File: config.mk
export PLATFORM = ihp-sg13g2
export DESIGN_NAME = axil_slave_regfile_flat
export DESIGN_NICKNAME = d
export VERILOG_FILES = /design/src/rtl/axil_slave_regfile_if.sv /design/src/rtl/axil_slave_regfile.sv /design/src/flat_wrapper.sv
export SDC_FILE = /design/constraint.sdc
export NUM_CORES = 1
export LEC_CHECK = 0
export BUFFER_PORTS_ARGS = -buffer_cell sg13g2_buf_2
export CAP_MARGIN = 20
export CORE_AREA = 24 24 633 332
export DETAILED_ROUTE_END_ITERATION = 10
export DIE_AREA = 0 0 657 356
export GPL_TIMING_DRIVEN = 0
export PLACE_DENSITY = 0.5
export SLEW_MARGIN = 40
export SYNTH_ARGS = -nofsm -noshare
export SYNTH_HDL_FRONTEND = slang
export SYNTH_SLANG_ARGS = --single-unit
File: constraint.sdc
create_clock -name aclk -period 3.9 [get_ports aclk]
set_input_delay 0.585 -clock aclk [delete_from_list [all_inputs] [get_ports aclk]]
set_output_delay 0.585 -clock aclk [all_outputs]
set_load 0.02 [all_outputs]
File: src/rtl/axil_slave_regfile_if.sv
// rtl/axil_slave_regfile_if.sv - AXI4-Lite bus bundle between a master and the register-file slave
//
// Ports (signals): aw*, w*, b*, ar*, r* channel payloads and valid/ready pairs.
// Modports: master drives requests and ready for responses; slave mirrors it.
interface axil_slave_regfile_if #(
    parameter int ADDR_WIDTH = 32
);
    logic [ADDR_WIDTH-1:0] awaddr;
    logic                  awvalid;
    logic                  awready;
    logic [31:0]           wdata;
    logic [3:0]            wstrb;
    logic                  wvalid;
    logic                  wready;
    logic [1:0]            bresp;
    logic                  bvalid;
    logic                  bready;
    logic [ADDR_WIDTH-1:0] araddr;
    logic                  arvalid;
    logic                  arready;
    logic [31:0]           rdata;
    logic [1:0]            rresp;
    logic                  rvalid;
    logic                  rready;

    modport master (
        output awaddr, awvalid, wdata, wstrb, wvalid, bready, araddr, arvalid, rready,
        input  awready, wready, bresp, bvalid, arready, rdata, rresp, rvalid
    );

    modport slave (
        input  awaddr, awvalid, wdata, wstrb, wvalid, bready, araddr, arvalid, rready,
        output awready, wready, bresp, bvalid, arready, rdata, rresp, rvalid
    );
endinterface

File: src/rtl/axil_slave_regfile.sv
// rtl/axil_slave_regfile.sv - AXI4-Lite slave bank of NUM_REGS byte-strobed 32-bit registers
//
// Ports: aclk, aresetn (async active-low), s_axil (AXI-Lite slave modport),
//        reg_q (flat register contents, reg i at [32*i+31:32*i]).
// Build option: define AXIL_REGFILE_DECERR_EN to answer out-of-range accesses
//               with DECERR instead of SLVERR.
module axil_slave_regfile #(
    parameter int                    ADDR_WIDTH = 32,
    parameter int                    NUM_REGS   = 16,
    parameter logic [ADDR_WIDTH-1:0] BASE_ADDR  = '0
) (
    input  logic                     aclk,
    input  logic                     aresetn,
    axil_slave_regfile_if.slave      s_axil,
    output logic [NUM_REGS*32-1:0]   reg_q
);
    localparam int                    IDX_W = $clog2(NUM_REGS);
    localparam logic [ADDR_WIDTH-1:0] SPAN  = ADDR_WIDTH'(NUM_REGS * 4);
    localparam logic [1:0]            RESP_OKAY = 2'b00;
`ifdef AXIL_REGFILE_DECERR_EN
    localparam logic [1:0]            RESP_ERR  = 2'b11;
`else
    localparam logic [1:0]            RESP_ERR  = 2'b10;
`endif

    // Offset is computed modulo 2^ADDR_WIDTH so addresses below BASE_ADDR wrap out of range.
    function automatic logic in_range(input logic [ADDR_WIDTH-1:0] a);
        logic [ADDR_WIDTH-1:0] off;
        off = a - BASE_ADDR;
        return off < SPAN;
    endfunction

    function automatic logic [IDX_W-1:0] reg_index(input logic [ADDR_WIDTH-1:0] a);
        logic [ADDR_WIDTH-1:0] off;
        off = a - BASE_ADDR;
        return IDX_W'(off >> 2);
    endfunction

    typedef enum logic {W_IDLE, W_RESP} w_state_t;
    typedef enum logic {R_IDLE, R_DATA} r_state_t;

    logic [31:0] regs_q [NUM_REGS];

    // ---------------- write channel ----------------
    w_state_t              w_state_q, w_state_d;
    logic                  aw_have_q, aw_have_d, w_have_q, w_have_d;
    logic [ADDR_WIDTH-1:0] awaddr_q, awaddr_d;
    logic [31:0]           wdata_q, wdata_d;
    logic [3:0]            wstrb_q, wstrb_d;
    logic                  awready_q, awready_d, wready_q, wready_d;
    logic                  bvalid_q, bvalid_d;
    logic [1:0]            bresp_q, bresp_d;
    logic                  aw_hs, w_hs, commit;
    logic [ADDR_WIDTH-1:0] cm_addr;
    logic [31:0]           cm_data;
    logic [3:0]            cm_strb;

    assign aw_hs = s_axil.awvalid & awready_q;
    assign w_hs  = s_axil.wvalid & wready_q;
    // A channel arriving this cycle bypasses its holding register so commit is not delayed.
    assign cm_addr = aw_hs ? s_axil.awaddr : awaddr_q;
    assign cm_data = w_hs ? s_axil.wdata : wdata_q;
    assign cm_strb = w_hs ? s_axil.wstrb : wstrb_q;

    always_comb begin
        w_state_d = w_state_q;
        aw_have_d = aw_have_q;
        w_have_d  = w_have_q;
        awaddr_d  = awaddr_q;
        wdata_d   = wdata_q;
        wstrb_d   = wstrb_q;
        awready_d = awready_q;
        wready_d  = wready_q;
        bvalid_d  = bvalid_q;
        bresp_d   = bresp_q;
        commit    = 1'b0;
        case (w_state_q)
            W_IDLE: begin
                if (aw_hs) begin
                    awaddr_d  = s_axil.awaddr;
                    aw_have_d = 1'b1;
                end
                if (w_hs) begin
                    wdata_d  = s_axil.wdata;
                    wstrb_d  = s_axil.wstrb;
                    w_have_d = 1'b1;
                end
                if ((aw_have_q | aw_hs) && (w_have_q | w_hs)) begin
                    commit    = 1'b1;
                    bvalid_d  = 1'b1;
                    bresp_d   = in_range(cm_addr) ? RESP_OKAY : RESP_ERR;
                    aw_have_d = 1'b0;
                    w_have_d  = 1'b0;
                    awready_d = 1'b0;
                    wready_d  = 1'b0;
                    w_state_d = W_RESP;
                end else begin
                    awready_d = !(aw_have_q | aw_hs);
                    wready_d  = !(w_have_q | w_hs);
                end
            end
            W_RESP: begin
                if (s_axil.bready) begin
                    bvalid_d  = 1'b0;
                    awready_d = 1'b1;
                    wready_d  = 1'b1;
                    w_state_d = W_IDLE;
                end
            end
            default: w_state_d = W_IDLE;
        endcase
    end

    always_ff @(posedge aclk or negedge aresetn) begin
        if (!aresetn) begin
            w_state_q <= W_IDLE;
            aw_have_q <= 1'b0;
            w_have_q  <= 1'b0;
            awaddr_q  <= '0;
            wdata_q   <= '0;
            wstrb_q   <= '0;
            awready_q <= 1'b0;
            wready_q  <= 1'b0;
            bvalid_q  <= 1'b0;
            bresp_q   <= 2'b00;
        end else begin
            w_state_q <= w_state_d;
            aw_have_q <= aw_have_d;
            w_have_q  <= w_have_d;
            awaddr_q  <= awaddr_d;
            wdata_q   <= wdata_d;
            wstrb_q   <= wstrb_d;
            awready_q <= awready_d;
            wready_q  <= wready_d;
            bvalid_q  <= bvalid_d;
            bresp_q   <= bresp_d;
        end
    end

    always_ff @(posedge aclk or negedge aresetn) begin
        if (!aresetn) begin
            for (int i = 0; i < NUM_REGS; i++) begin
                regs_q[i] <= '0;
            end
        end else if (commit && in_range(cm_addr)) begin
            for (int k = 0; k < 4; k++) begin
                if (cm_strb[k]) begin
                    regs_q[reg_index(cm_addr)][8*k +: 8] <= cm_data[8*k +: 8];
                end
            end
        end
    end

    // ---------------- read channel ----------------
    r_state_t    r_state_q, r_state_d;
    logic        arready_q, arready_d, rvalid_q, rvalid_d;
    logic [31:0] rdata_q, rdata_d;
    logic [1:0]  rresp_q, rresp_d;
    logic        ar_hs;

    assign ar_hs = s_axil.arvalid & arready_q;

    // rdata samples regs_q before any same-edge commit lands, so a colliding read sees the old value.
    always_comb begin
        r_state_d = r_state_q;
        arready_d = arready_q;
        rvalid_d  = rvalid_q;
        rdata_d   = rdata_q;
        rresp_d   = rresp_q;
        case (r_state_q)
            R_IDLE: begin
                arready_d = 1'b1;
                if (ar_hs) begin
                    arready_d = 1'b0;
                    rvalid_d  = 1'b1;
                    if (in_range(s_axil.araddr)) begin
                        rdata_d = regs_q[reg_index(s_axil.araddr)];
                        rresp_d = RESP_OKAY;
                    end else begin
                        rdata_d = '0;
                        rresp_d = RESP_ERR;
                    end
                    r_state_d = R_DATA;
                end
            end
            R_DATA: begin
                if (s_axil.rready) begin
                    rvalid_d  = 1'b0;
                    arready_d = 1'b1;
                    r_state_d = R_IDLE;
                end
            end
            default: r_state_d = R_IDLE;
        endcase
    end

    always_ff @(posedge aclk or negedge aresetn) begin
        if (!aresetn) begin
            r_state_q <= R_IDLE;
            arready_q <= 1'b0;
            rvalid_q  <= 1'b0;
            rdata_q   <= '0;
            rresp_q   <= 2'b00;
        end else begin
            r_state_q <= r_state_d;
            arready_q <= arready_d;
            rvalid_q  <= rvalid_d;
            rdata_q   <= rdata_d;
            rresp_q   <= rresp_d;
        end
    end

    assign s_axil.awready = awready_q;
    assign s_axil.wready  = wready_q;
    assign s_axil.bvalid  = bvalid_q;
    assign s_axil.bresp   = bresp_q;
    assign s_axil.arready = arready_q;
    assign s_axil.rvalid  = rvalid_q;
    assign s_axil.rdata   = rdata_q;
    assign s_axil.rresp   = rresp_q;

    for (genvar i = 0; i < NUM_REGS; i++) begin : g_flat
        assign reg_q[32*i +: 32] = regs_q[i];
    end
endmodule

File: src/flat_wrapper.sv
// flat-port wrapper written by rule: the top's interface ports become plain ports
module axil_slave_regfile_flat 
#(
    parameter int                    ADDR_WIDTH = 32,
    parameter int                    NUM_REGS   = 16,
    parameter logic [ADDR_WIDTH-1:0] BASE_ADDR  = '0
)
  (aclk, aresetn, reg_q, s_axil_awaddr, s_axil_awvalid, s_axil_wdata, s_axil_wstrb, s_axil_wvalid, s_axil_bready, s_axil_araddr, s_axil_arvalid, s_axil_rready, s_axil_awready, s_axil_wready, s_axil_bresp, s_axil_bvalid, s_axil_arready, s_axil_rdata, s_axil_rresp, s_axil_rvalid);
  axil_slave_regfile_if #(.ADDR_WIDTH(ADDR_WIDTH)) s_axil_i ();
  input  logic aclk;
  input  logic aresetn;
  output logic [NUM_REGS*32-1:0] reg_q;
  input wire logic [$bits(s_axil_i.awaddr)-1:0] s_axil_awaddr;
  input wire logic [$bits(s_axil_i.awvalid)-1:0] s_axil_awvalid;
  input wire logic [$bits(s_axil_i.wdata)-1:0] s_axil_wdata;
  input wire logic [$bits(s_axil_i.wstrb)-1:0] s_axil_wstrb;
  input wire logic [$bits(s_axil_i.wvalid)-1:0] s_axil_wvalid;
  input wire logic [$bits(s_axil_i.bready)-1:0] s_axil_bready;
  input wire logic [$bits(s_axil_i.araddr)-1:0] s_axil_araddr;
  input wire logic [$bits(s_axil_i.arvalid)-1:0] s_axil_arvalid;
  input wire logic [$bits(s_axil_i.rready)-1:0] s_axil_rready;
  output wire logic [$bits(s_axil_i.awready)-1:0] s_axil_awready;
  output wire logic [$bits(s_axil_i.wready)-1:0] s_axil_wready;
  output wire logic [$bits(s_axil_i.bresp)-1:0] s_axil_bresp;
  output wire logic [$bits(s_axil_i.bvalid)-1:0] s_axil_bvalid;
  output wire logic [$bits(s_axil_i.arready)-1:0] s_axil_arready;
  output wire logic [$bits(s_axil_i.rdata)-1:0] s_axil_rdata;
  output wire logic [$bits(s_axil_i.rresp)-1:0] s_axil_rresp;
  output wire logic [$bits(s_axil_i.rvalid)-1:0] s_axil_rvalid;
  assign s_axil_i.awaddr = s_axil_awaddr;
  assign s_axil_i.awvalid = s_axil_awvalid;
  assign s_axil_i.wdata = s_axil_wdata;
  assign s_axil_i.wstrb = s_axil_wstrb;
  assign s_axil_i.wvalid = s_axil_wvalid;
  assign s_axil_i.bready = s_axil_bready;
  assign s_axil_i.araddr = s_axil_araddr;
  assign s_axil_i.arvalid = s_axil_arvalid;
  assign s_axil_i.rready = s_axil_rready;
  assign s_axil_awready = s_axil_i.awready;
  assign s_axil_wready = s_axil_i.wready;
  assign s_axil_bresp = s_axil_i.bresp;
  assign s_axil_bvalid = s_axil_i.bvalid;
  assign s_axil_arready = s_axil_i.arready;
  assign s_axil_rdata = s_axil_i.rdata;
  assign s_axil_rresp = s_axil_i.rresp;
  assign s_axil_rvalid = s_axil_i.rvalid;
  axil_slave_regfile #(.ADDR_WIDTH(ADDR_WIDTH), .NUM_REGS(NUM_REGS), .BASE_ADDR(BASE_ADDR)) u_core (.aclk(aclk), .aresetn(aresetn), .s_axil(s_axil_i), .reg_q(reg_q));
endmodule
==> key figures, run 1 <==
Hold path
  • Min-Delay Path Class: flip-flop to flip-flop
  • Number of cells on the worst hold path: 2

Setup path
  • Critical Path RT: 4.13 ns
  • Worst r2r dst: u_core.wdata_q[15]
  • CP startpoint kind: input pin
  • Crit path cell chain: buf_2 -> nand2_1 -> buf_4 -> buf_1 -> buf_8 -> buf_1 -> buf_8 -> nor2_1 -> buf_2 -> buf_1 -> buf_2 -> buf_1 -> mux2_1
  • Critical-path top delay cell: buf_1
  • Worst Reg-to-Reg Cells: 12
  • Max incr delay on CP: 0.38 ns
  • Crit path to: u_core.wdata_q[15]
  • Arr. time, crit path: 3.33 ns
  • R2R Setup Slk: 0.88 ns
  • CP Capture Type: flip-flop
  • Crit path kind: input pin to flip-flop
  • CP dominant cell by count: buf_1
  • CP Max Fanout: 8
  • CP startpoint: s_axil_wvalid
  • RR Startpoint: u_core.s_axil.wready

Die
  • Die width: 657 um
  • Num rows: 80
  • DIE AREA: 0.2339 mm^2
  • Initial Utilization: 30.06%
  • Core ar.: 0.1841 mm^2
  • # Taps: 0
  • Die Y-Extent: 356 um
  • I/O Pins: 660

Route
  • Detailed-route via count: 23,687
  • First-pass DRT Iterations: 5
  • # DRC: 0
  • Final ANT Viol Nets: 0
  • Drt total wl: 201,200 um
  • Via-to-Cell Ratio: 7.297
  • Routed len/inst: 62.00 um
  • DRT iter0 DRCs: 1,745

GRT
  • Congestion Overflow GR: 0
  • First-pass GRT wire length: 264,400 um
  • Initial antenna violation count: 0
  • Tot GR Track Use: 10.71%
  • Largest net degree at the start of global routing: 17
  • Vias in the first global route: 24,437

Timing
  • Max-fanout violation count: 1
  • Slew @ Worst Pin: 0.8075 ns
  • Final min period: 3.096 ns
  • Worst slew margin: 67.80%
  • Final setup violation count: 0
  • Final worst-path cycle share: 79.38%
  • F_max: 0.3230 GHz
  • RSZ-0062 raised after global routing: no
  • Hold Vio Cnt, Final: 0
  • Max-slew violation count: 0
  • Final setup skew: 0.05970 ns

CTS
  • CTS Buf Count: 95
  • CTS tree: done
  • Clk sink count: 621
  • Hold-fix buffers, CTS: 0
  • Reg clk slew, reported paths: 0.03 ns
  • Worst-skew pair later-pin latency: 0.38 ns
  • Post-CTS sizing: 0
  • Root Driver: buf_16
  • Max clock buf depth: 3
  • CTS H-tree lvls: 4
  • Post-CTS setup buffer count: 0

Yosys
  • Syn_area_per_cell: 24.70 um^2
  • Register area share after synthesis: 54.99%
  • Syn Inst Count: 2,240
  • Synth warn: 1
  • Mapped cell area: 0.05532 mm^2
  • Netlist cell types: 34
  • Register bit total from synthesis: 621

Power and ir drop
  • Max VDD drop: 12.81 mV
  • Leakage: 7769 nW
  • Final Power: 17.61 mW
  • Pwr per Cell Area: 260.9 mW/mm^2

Cells and area
  • Layout cell share with drive strength beyond 1: 30.44%
  • Area Growth Syn to Fin: 22.03%
  • Diode count: 0
  • Commonest non-fill, non-tap cells in the layout: buf_2, dfrbpq_1, mux2_1
  • Util after Layout: 36.68%
  • Filler Cell Count: 11,236
  • Nets: 3,352
  • Commonest non-fill, non-tap cell in the layout: buf_2
  • Sequential Area: 0.03042 mm^2
  • Multi-input logic area: 0.02072 mm^2

Placement
  • GP Congestion: 0.4935
  • # port buffers: 647
  • Detail Placement HPWL: 162,900 um

Status
  • Violated checks: max-fanout violations
  • Status: finished, violations left

Job
  • Max-cap viol count: 0
-- cell families after synthesis --
family	share of synthesized area, %
DFF	54.99
buffers and inverters	7.537
AOI/OAI and AO/OA	4.569
muxes	25.22
and+or+nand+nor	7.668
other	0.01312
-- sequential cells by signal (all words and copies together), names as in the netlist --
signal	cells
u_core.s_axil.arready	1
u_core.w_have_q	1
u_core.wdata_q	32
u_core.s_axil.bresp	1
u_core.awaddr_q	30
u_core.s_axil.wready	1
u_core.s_axil.awready	1
u_core.reg_q	512
u_core.s_axil.bvalid	1
u_core.aw_have_q	1
u_core.s_axil.rresp	1
u_core.r_state_q	1
u_core.s_axil.rvalid	1
u_core.s_axil.rdata	32
u_core.wstrb_q	4
u_core.w_state_q	1
-- worst max-delay path: cells and delay by family --
| family | cells | cell delay, ns |
|---|---|---|
| buffers and inverters | 10 | 2.36 |
| muxes | 1 | 0.24 |
| and+or+nand+nor | 2 | 0.12 |
-- layer usage --
metal   routed length [um]  vias to the layer above  GRT usage (%)
Metal1                   -                    10924              -
Metal2              108800                    12015          27.15
Metal3               84120                      735          16.28
Metal4                8096                       13         0.4908
Metal5                 245                        -        0.04423
-- Yosys cell counts, drive strengths merged --
cell | count | share of area [%]
dfrbpq | 621 | 55
mux2 | 500 | 16
buf | 307 | 6.8
mux4 | 128 | 8.8
nor4 | 114 | 2.7
a22oi | 97 | 1.9
or4 | 91 | 2.4
nand2 | 86 | 1.2
a21o | 80 | 1.8
inv | 78 | 0.77
o21ai | 45 | 0.74
nand3 | 29 | 0.48
nand4 | 19 | 0.37
nor2 | 16 | 0.22
nor2b | 11 | 0.18
a21oi | 5 | 0.092
and2 | 4 | 0.069
nand2b | 2 | 0.033
or2 | 2 | 0.033
and4 | 1 | 0.026
nand3b | 1 | 0.023
nor3 | 1 | 0.016
or3 | 1 | 0.023
tielo | 1 | 0.013
-- through the flow --
stage | std cells | worst slack (ns) | area [um^2] | hold slack (ns) | setup TNS, ns
floorplan | 2241 | 2.118 | 55330 | 0.2818 | 0
global placement | 2888 | -5.149 | 61200 | 0.2790 | -2904.54
detailed placement | 3148 | 0.3410 | 63090 | 0.2810 | 0
CTS | 3246 | 0.7352 | 67510 | 0.2900 | 0
global route | 3246 | 0.6624 | 67510 | 0.2095 | 0
finish | 3246 | 0.8043 | 67510 | 0.2873 | 0
-- where the power goes --
part           switching [mW]  internal, mW
Clock                    2.04          3.63
Combinational            1.67          1.06
Sequential              0.118          9.08
Total                    3.83          13.8
-- worst min-delay path by stage --
stage	start	end	slack (ns)
6_report	u_core.s_axil.rvalid	u_core.s_axil.rvalid	0.29
5_1_grt	s_axil_wstrb[2]	u_core.wstrb_q[2]	0.21
4_1_cts	u_core.s_axil.rvalid	u_core.s_axil.rvalid	0.29
3_5_place_dp	u_core.s_axil.rvalid	u_core.s_axil.rvalid	0.28
3_3_place_gp	u_core.s_axil.rvalid	u_core.s_axil.rvalid	0.28
2_1_floorplan	u_core.w_have_q	u_core.w_have_q	0.28
-- cell type report --
type / instances / area share, %
plain buffers: 307 / 5.547
clock buffers: 98 / 6.552
inverters: 78 / 0.6289
multi-input cells: 1233 / 30.70
flip-flops and latches: 621 / 45.06
tie cells: 2 / 0.02150
repair buffers: 907 / 11.49
(Power assumes the default switching activity.)
==> run 2, diff against run 1 <==
--- a/config.mk
+++ b/config.mk
@@ -11,7 +11,7 @@
 export DETAILED_ROUTE_END_ITERATION = 10
 export DIE_AREA = 0 0 657 356
 export GPL_TIMING_DRIVEN = 0
-export PLACE_DENSITY = 0.5
+export PLACE_DENSITY = 0.52
 export SLEW_MARGIN = 40
 export SYNTH_ARGS = -nofsm -noshare
 export SYNTH_HDL_FRONTEND = slang
==> constraint.sdc (replaced) <==
create_clock -name aclk -period 2.8 [get_ports aclk]
set_input_delay 0.42 -clock aclk [delete_from_list [all_inputs] [get_ports aclk]]
set_output_delay 0.42 -clock aclk [all_outputs]
set_load 0.02 [all_outputs]
==> key figures, run 2 (synthesis results as in run 1) <==
Status
  • Status: finished, violations left (unchanged)
  • Violated checks: max-fanout violations (unchanged)

CTS
  • Reg clk slew, reported paths: 0.03 ns (about the same)
  • Clk sink count: 621 (unchanged)
  • CTS tree: done (unchanged)
  • Max clock buf depth: 3 (unchanged)
  • Hold-fix buffers, CTS: 0 (unchanged)
  • Worst-skew pair later-pin latency: 0.35 ns (was 0.38 ns)
  • Root Driver: buf_16 (unchanged)
  • CTS Buf Count: 95 (unchanged)
  • CTS H-tree lvls: 4 (unchanged)

GRT
  • Tot GR Track Use: 10.54% (was 10.71%)
  • First-pass GRT wire length: 261,000 um (was 264,400 um)
  • Congestion Overflow GR: 0 (unchanged)
  • Largest net degree at the start of global routing: 17 (unchanged)
  • Vias in the first global route: 24,156 (was 24,437)
  • Initial antenna violation count: 2 (was 0)

Setup path
  • Buf/Inv on CP: 9 (was 10)
  • Max incr delay on CP: 0.35 ns (was 0.38 ns)
  • Critical Path RT: 3.03 ns (was 4.13 ns)
  • CP dominant cell by count: buf_8 (was buf_1)
  • CP startpoint kind: flip-flop (was input pin)
  • CP Capture Type: flip-flop (unchanged)
  • Top delay family on crit path: buffers and inverters (unchanged)
  • Critical-path top delay cell: buf_1 (unchanged)
  • Crit path kind: flip-flop to flip-flop (was input pin to flip-flop)
  • CP Max Fanout: 8 (unchanged)
  • Arr. time, crit path: 2.82 ns (was 3.33 ns)
  • Crit path cell chain: buf_8 -> and2_2 -> buf_8 -> nor4_2 -> a22oi_1 -> buf_8 -> buf_16 -> buf_1 -> buf_8 -> buf_1 -> buf_8 -> buf_1 -> nor4_1 -> a21o_1 (was buf_2 -> nand2_1 -> buf_4 -> buf_1 -> buf_8 -> buf_1 -> buf_8 -> nor2_1 -> buf_2 -> buf_1 -> buf_2 -> buf_1 -> mux2_1)

Timing
  • Max-slew violation count: 0 (unchanged)
  • Final worst-path cycle share: 92.61%
  • Max-fanout violation count: 1 (unchanged)
  • Slew @ Worst Pin: 0.7636 ns (was 0.8075 ns)
  • Worst slew margin: 69.55% (was 67.80%)
  • Hold Vio Cnt, Final: 0 (unchanged)
  • Final min period: 2.593 ns
  • RSZ-0062 raised after global routing: no (unchanged)
  • Final setup skew: 0.01216 ns (was 0.05970 ns)
  • Final setup violation count: 0 (unchanged)
  • F_max: 0.3857 GHz

Placement
  • GP Congestion: 0.4894 (was 0.4935)
  • Detail Placement HPWL: 160,700 um (was 162,900 um)
  • Dpl cell area: 0.06310 mm^2 (was 0.06309 mm^2)
  • # port buffers: 647 (unchanged)

Cells and area
  • Layout cell share with drive strength beyond 1: 30.60% (was 30.44%)
  • Area Growth Syn to Fin: 22.09% (was 22.03%)
  • Cell area after layout: 0.06754 mm^2 (was 0.06751 mm^2)
  • Diode count: 0 (unchanged)
  • Commonest non-fill, non-tap cell in the layout: buf_2 (unchanged)
  • Commonest non-fill, non-tap cells in the layout: buf_2, dfrbpq_1, mux2_1 (unchanged)
  • Number of flip-flops in the largest register: 512 (unchanged)
  • Util after Layout: 36.70% (was 36.68%)
  • Nets: 3,354 (was 3,352)

Power and ir drop
  • Final Power: 24.48 mW (was 17.61 mW)
  • Combinational fraction of design power: 15.4% (was 15.5%)
  • Max VDD drop: 15.78 mV (was 12.81 mV)
  • Pint: 19.19 mW (was 13.78 mW)
  • Pwr per Cell Area: 362.5 mW/mm^2 (was 260.9 mW/mm^2)
  • Clock share of power: 32.2% (about the same)
  • Flop pwr share: 52.3% (was 52.2%)
  • Switching power: 5.287 mW (was 3.829 mW)
  • Sw Share: 21.60% (was 21.74%)
  • Leakage: 7786 nW (was 7769 nW)

Route
  • Routed len/inst: 61.11 um (was 62.00 um)
  • DRT iter0 DRCs: 1,757 (was 1,745)
  • First-pass DRT Iterations: 6 (was 5)
  • Wire length on Metal4: 7013 um (was 8096 um)
  • Final ANT Viol Nets: 0 (unchanged)
  • Drt total wl: 198,500 um (was 201,200 um)
  • # DRC: 0 (unchanged)
  • Via-to-Cell Ratio: 7.282 (was 7.297)
  • Wire length on Metal2: 109,000 um (was 108,800 um)
  • WL Metal3: 82,220 um (was 84,120 um)
  • Detailed-route via count: 23,653 (was 23,687)

Job
  • Max-cap viol count: 0 (unchanged)

Hold path
  • Min-Delay Path Class: input pin to flip-flop (was flip-flop to flip-flop)

Die
  • # Taps: 0 (unchanged)
  • Die Y-Extent: 356 um (unchanged)
  • I/O Pins: 660 (unchanged)
  • DIE AREA: 0.2339 mm^2 (unchanged)
  • Num rows: 80 (unchanged)
  • Initial Utilization: 30.06% (unchanged)
  • Die width: 657 um (unchanged)
  • Core ar.: 0.1841 mm^2 (unchanged)
## run 2: cell types whose count changed in the layout (fill, tap and decap cells not counted)
cell,delta
buf_1,-3
nor4_1,-1
buf_2,+5
nor4_2,+1
## run 2: stage by stage
| step | hold slack (ns) | TNS (ns) | std cells | setup WS, ns |
|---|---|---|---|---|
| finish | 0.2686 | 0 | 3248 | 0.2070 |
| global route | 0.1830 | 0 | 3248 | 0.03678 |
| CTS | 0.1880 | 0 | 3248 | 0.04330 |
| detailed placement | 0.2833 | -82.83 | 3150 | -0.5030 |
| global placement | 0.2817 | -3366.19 | 2888 | -5.970 |
| floorplan | 0.2818 | 0 | 2241 | 1.183 |
## run 2: layout make-up
cell class | instances | area (um^2)
inverters | 78 | 424.6
multi-input cells | 1233 | 20730
clock buffers | 98 | 4424
fillers | 11153 | 116500
plain buffers | 307 | 3745
flip-flops and latches | 621 | 30420
repair buffers | 909 | 7780
tie cells | 2 | 14.52
## run 2: path summary, 6_finish.rpt
kind	from	endpoint	slack [ns]	depth (start not counted)
worst max-delay path	u_core.s_axil.awready	u_core.reg_q[27]	0.21	14
worst min-delay path	s_axil_wdata[17]	u_core.wdata_q[17]	0.27	2
worst max register to register	u_core.s_axil.awready	u_core.reg_q[27]	0.21	14
worst min register to register	u_core.s_axil.rvalid	u_core.s_axil.rvalid	0.29	2
max in group asynchronous	aresetn	u_core.reg_q[316]	0.92	7
min in group asynchronous	aresetn	u_core.wdata_q[20]	0.86	3
## run 2: repair_timing
action | in CTS | in global routing
pin swaps | 0 | 0
gates resized for setup | 2 | 4
setup endpoints to repair | 152 | 89
setup buffers | 0 | 0
## run 2: routing by layer
layer	vias to the layer above	global-route usage, %	part of all wire (%)
Metal5	-	0	0.15
Metal4	25	0.2656	3.5
Metal1	10922	-	-
Metal2	11981	27.01	55
Metal3	725	16.00	41
## run 2: worst reg2reg max path: cells and delay by family (launching register included)
kind                   cells  stage delay [ns]
AOI/OAI and AO/OA          2             0.38
buffers and inverters      9             1.64
DFF                        1             0.20
and+or+nand+nor            3             0.27
## run 2: power by group through the flow
stage / Combinational (mW) / Sequential, mW / Clock (mW)
after floorplan: 2.24 / 12.9 / 0
after global placement: 3.41 / 13.2 / 0
after detailed placement: 3.74 / 12.9 / 0
after CTS: 3.75 / 12.8 / 7.89
after global routing: 4.05 / 12.8 / 8.22
final: 3.77 / 12.8 / 7.90
==> run 3, diff against run 2 <==
--- a/config.mk
+++ b/config.mk
@@ -7,11 +7,13 @@
 export LEC_CHECK = 0
 export BUFFER_PORTS_ARGS = -buffer_cell sg13g2_buf_2
 export CAP_MARGIN = 20
+export CELL_PAD_IN_SITES_DETAIL_PLACEMENT = 0
+export CELL_PAD_IN_SITES_GLOBAL_PLACEMENT = 2
 export CORE_AREA = 24 24 633 332
 export DETAILED_ROUTE_END_ITERATION = 10
 export DIE_AREA = 0 0 657 356
 export GPL_TIMING_DRIVEN = 0
-export PLACE_DENSITY = 0.52
+export PLACE_DENSITY = 0.67
 export SLEW_MARGIN = 40
 export SYNTH_ARGS = -nofsm -noshare
 export SYNTH_HDL_FRONTEND = slang
==> key figures, run 3 (synthesis results as in run 1) <==
Route
  • DRT iter0 DRCs: 1,724 (was 1,757)
  • Detailed-route via count: 23,597 (was 23,653)
  • Drt total wl: 204,200 um (was 198,500 um)
  • First-pass DRT Iterations: 5 (was 6)
  • Via-to-Cell Ratio: 7.265 (was 7.282)
  • Routed len/inst: 62.86 um (was 61.11 um)
  • Final ANT Viol Nets: 0 (unchanged)
  • # DRC: 0 (unchanged)

Cells and area
  • Number of flip-flops in the largest register: 512 (unchanged)
  • Commonest non-fill, non-tap cell in the layout: buf_2 (unchanged)
  • Multi-input logic area: 0.02073 mm^2 (unchanged)
  • Filler Cell Count: 11,261 (was 11,153)
  • Commonest non-fill, non-tap cells in the layout: buf_2, dfrbpq_1, mux2_1 (unchanged)
  • Util after Layout: 36.70% (unchanged)
  • Layout cell share with drive strength beyond 1: 30.60% (unchanged)
  • Nets: 3,354 (unchanged)
  • Diode count: 0 (unchanged)
  • Area Growth Syn to Fin: 22.09% (unchanged)
  • Sequential Area: 0.03042 mm^2 (unchanged)

Setup path
  • CP Max Fanout: 8 (unchanged)
  • Max incr delay on CP: 0.35 ns (about the same)
  • CP Capture Type: flip-flop (unchanged)
  • Crit path cell chain: buf_8 -> and2_2 -> buf_8 -> nor4_2 -> a22oi_1 -> buf_8 -> buf_16 -> buf_1 -> buf_8 -> buf_1 -> buf_8 -> buf_1 -> nor4_1 -> a21o_1 (unchanged)
  • Arr. time, crit path: 2.76 ns (was 2.82 ns)
  • Buf/Inv on CP: 9 (unchanged)
  • Worst Reg-to-Reg Cells: 14 (unchanged)
  • CP dominant cell by count: buf_8 (unchanged)
  • Crit path kind: flip-flop to flip-flop (unchanged)
  • R2R Setup Slk: 0.25 ns (was 0.21 ns)
  • Critical-path top delay cell: buf_1 (unchanged)
  • Worst r2r dst: u_core.reg_q[348] (was u_core.reg_q[27])
  • Critical Path RT: 3.01 ns (was 3.03 ns)
  • RR Startpoint: u_core.s_axil.awready (unchanged)
  • CP startpoint kind: flip-flop (unchanged)
  • Top delay family on crit path: buffers and inverters (unchanged)

Hold path
  • Worst Hold End: u_core.wstrb_q[2] (was u_core.wdata_q[17])
  • Number of cells on the worst hold path: 2 (unchanged)
  • Hold Crit Start: s_axil_wstrb[2] (was s_axil_wdata[17])
  • Min-Delay Path Class: input pin to flip-flop (unchanged)

Timing
  • Worst slew margin: 68.46% (was 69.55%)
  • F_max: 0.3925 GHz (was 0.3857 GHz)
  • Max-fanout violation count: 1 (unchanged)
  • Final worst-path cycle share: 91.00% (was 92.61%)
  • Hold Vio Cnt, Final: 0 (unchanged)
  • Worst hold margin: 0.2480 ns (was 0.2686 ns)
  • Max-slew violation count: 0 (unchanged)
  • Final setup skew: 0.04836 ns (was 0.01216 ns)
  • Final setup violation count: 0 (unchanged)
  • Setup TNS: 0 ns (unchanged)
  • Final min period: 2.548 ns (was 2.593 ns)
  • RSZ-0062 raised after global routing: no (unchanged)
  • Slew @ Worst Pin: 0.7910 ns (was 0.7636 ns)

CTS
  • Worst-skew pair later-pin latency: 0.37 ns (was 0.35 ns)
  • Root Driver: buf_16 (unchanged)
  • Reg clk slew, reported paths: 0.03 ns (about the same)
  • CTS tree: done (unchanged)
  • Max clock buf depth: 3 (unchanged)
  • CTS Buf Count: 95 (unchanged)
  • Clk sink count: 621 (unchanged)
  • CTS H-tree lvls: 4 (unchanged)
  • Post-CTS setup buffer count: 0 (unchanged)

Power and ir drop
  • Max VDD drop: 10.62 mV (was 15.78 mV)
  • Sw Share: 21.87% (was 21.60%)
  • Flop pwr share: 52.1% (was 52.3%)
  • Switching power: 5.373 mW (was 5.287 mW)
  • Pwr per Cell Area: 363.8 mW/mm^2 (was 362.5 mW/mm^2)
  • Combinational fraction of design power: 15.6% (was 15.4%)
  • Pint: 19.19 mW (about the same)
  • Leakage: 7761 nW (was 7786 nW)
  • Clock share of power: 32.2% (about the same)

Die
  • Num rows: 80 (unchanged)
  • Die width: 657 um (unchanged)
  • Initial Utilization: 30.06% (unchanged)
  • Core ar.: 0.1841 mm^2 (unchanged)
  • Die Y-Extent: 356 um (unchanged)
  • # Taps: 0 (unchanged)
  • I/O Pins: 660 (unchanged)
  • DIE AREA: 0.2339 mm^2 (unchanged)

Status
  • Violated checks: max-fanout violations (unchanged)
  • Status: finished, violations left (unchanged)

Placement
  • # port buffers: 647 (unchanged)
  • GP Congestion: 0.4977 (was 0.4894)
  • Detail Placement HPWL: 165,800 um (was 160,700 um)

GRT
  • GR Util Metal3: 16.63% (was 16.00%)
  • Metal2 global-route usage: 27.55% (was 27.01%)
  • Initial antenna violation count: 0 (was 2)
  • GRT busiest layer: Metal2 (unchanged)
  • Tot GR Track Use: 10.83% (was 10.54%)
  • Metal4 Use GR: 0.1953% (was 0.2656%)
  • Largest net degree at the start of global routing: 17 (unchanged)
  • First-pass GRT wire length: 266,800 um (was 261,000 um)
  • Congestion Overflow GR: 0 (unchanged)
  • Vias in the first global route: 24,368 (was 24,156)

Job
  • Max-cap viol count: 0 (unchanged)
## run 3: cell counts in the layout (fill, tap and decap cells not counted)
Identical to the previous run, type by type.
## run 3: layout make-up
type / count / area share, %
plain buffers: 307 / 5.544
clock buffers: 98 / 6.549
inverters: 78 / 0.6286
multi-input cells: 1233 / 30.70
flip-flops and latches: 621 / 45.04
tie cells: 2 / 0.02149
repair buffers: 909 / 11.52
## run 3: metrics by stage
step | std cells | setup slack, ns | instance area [um^2] | power (mW)
2_1_floorplan | 2241 | 1.183 | 55330 | 15.12
3_3_place_gp | 2888 | -5.911 | 61200 | 16.66
3_5_place_dp | 3150 | -0.7095 | 63100 | 16.73
4_1_cts | 3248 | 0.03690 | 67530 | 24.55
5_1_grt | 3248 | 0.01244 | 67540 | 25.23
6_report | 3248 | 0.2521 | 67540 | 24.57
## run 3: power groups by stage
stage	Sequential [mW]	Combinational [mW]	Clock, mW
final	12.8	3.84	7.92
after global routing	12.8	4.13	8.25
after floorplan	12.9	2.24	0
after CTS	12.8	3.83	7.91
after detailed placement	12.9	3.82	0
after global placement	13.2	3.47	0
## run 3: repair_timing
action | in CTS | in global routing
gates resized for setup | 4 | 2
hold buffers | 0 | 0
endpoints found under the hold margin | 0 | 0
setup endpoints to repair | 198 | 48
## run 3: worst max path at each step
stage	start	endpoint	slack [ns]	cells after the start
final	u_core.s_axil.awready	u_core.reg_q[348]	0.25	14
after global routing	u_core.s_axil.awready	u_core.reg_q[350]	0.01	14
after CTS	u_core.s_axil.wready	u_core.reg_q[229]	0.04	12
after detailed placement	s_axil_wvalid	u_core.reg_q[210]	-0.71	13
after global placement	aresetn	u_core.reg_q[172]	-5.91	1
after floorplan	s_axil_awaddr[17]	u_core.reg_q[469]	1.18	9
## run 3: worst reg2reg max path, stage delays in order (launching register included)
cell	delay (ns)
dfrbpq_1	0.19
buf_8	0.09
and2_2	0.10
buf_8	0.09
nor4_2	0.04
a22oi_1	0.19
buf_8	0.16
buf_16	0.08
buf_1	0.31
buf_8	0.18
buf_1	0.35
buf_8	0.19
buf_1	0.21
nor4_1	0.13
a21o_1	0.12
## run 3: layer usage
layer	vias to the layer above	share of wire, %	routed length (um)
Metal5	-	0.11	234
Metal4	21	2.9	5940
Metal3	598	42	85720
Metal2	12049	55	112300
Metal1	10929	-	-
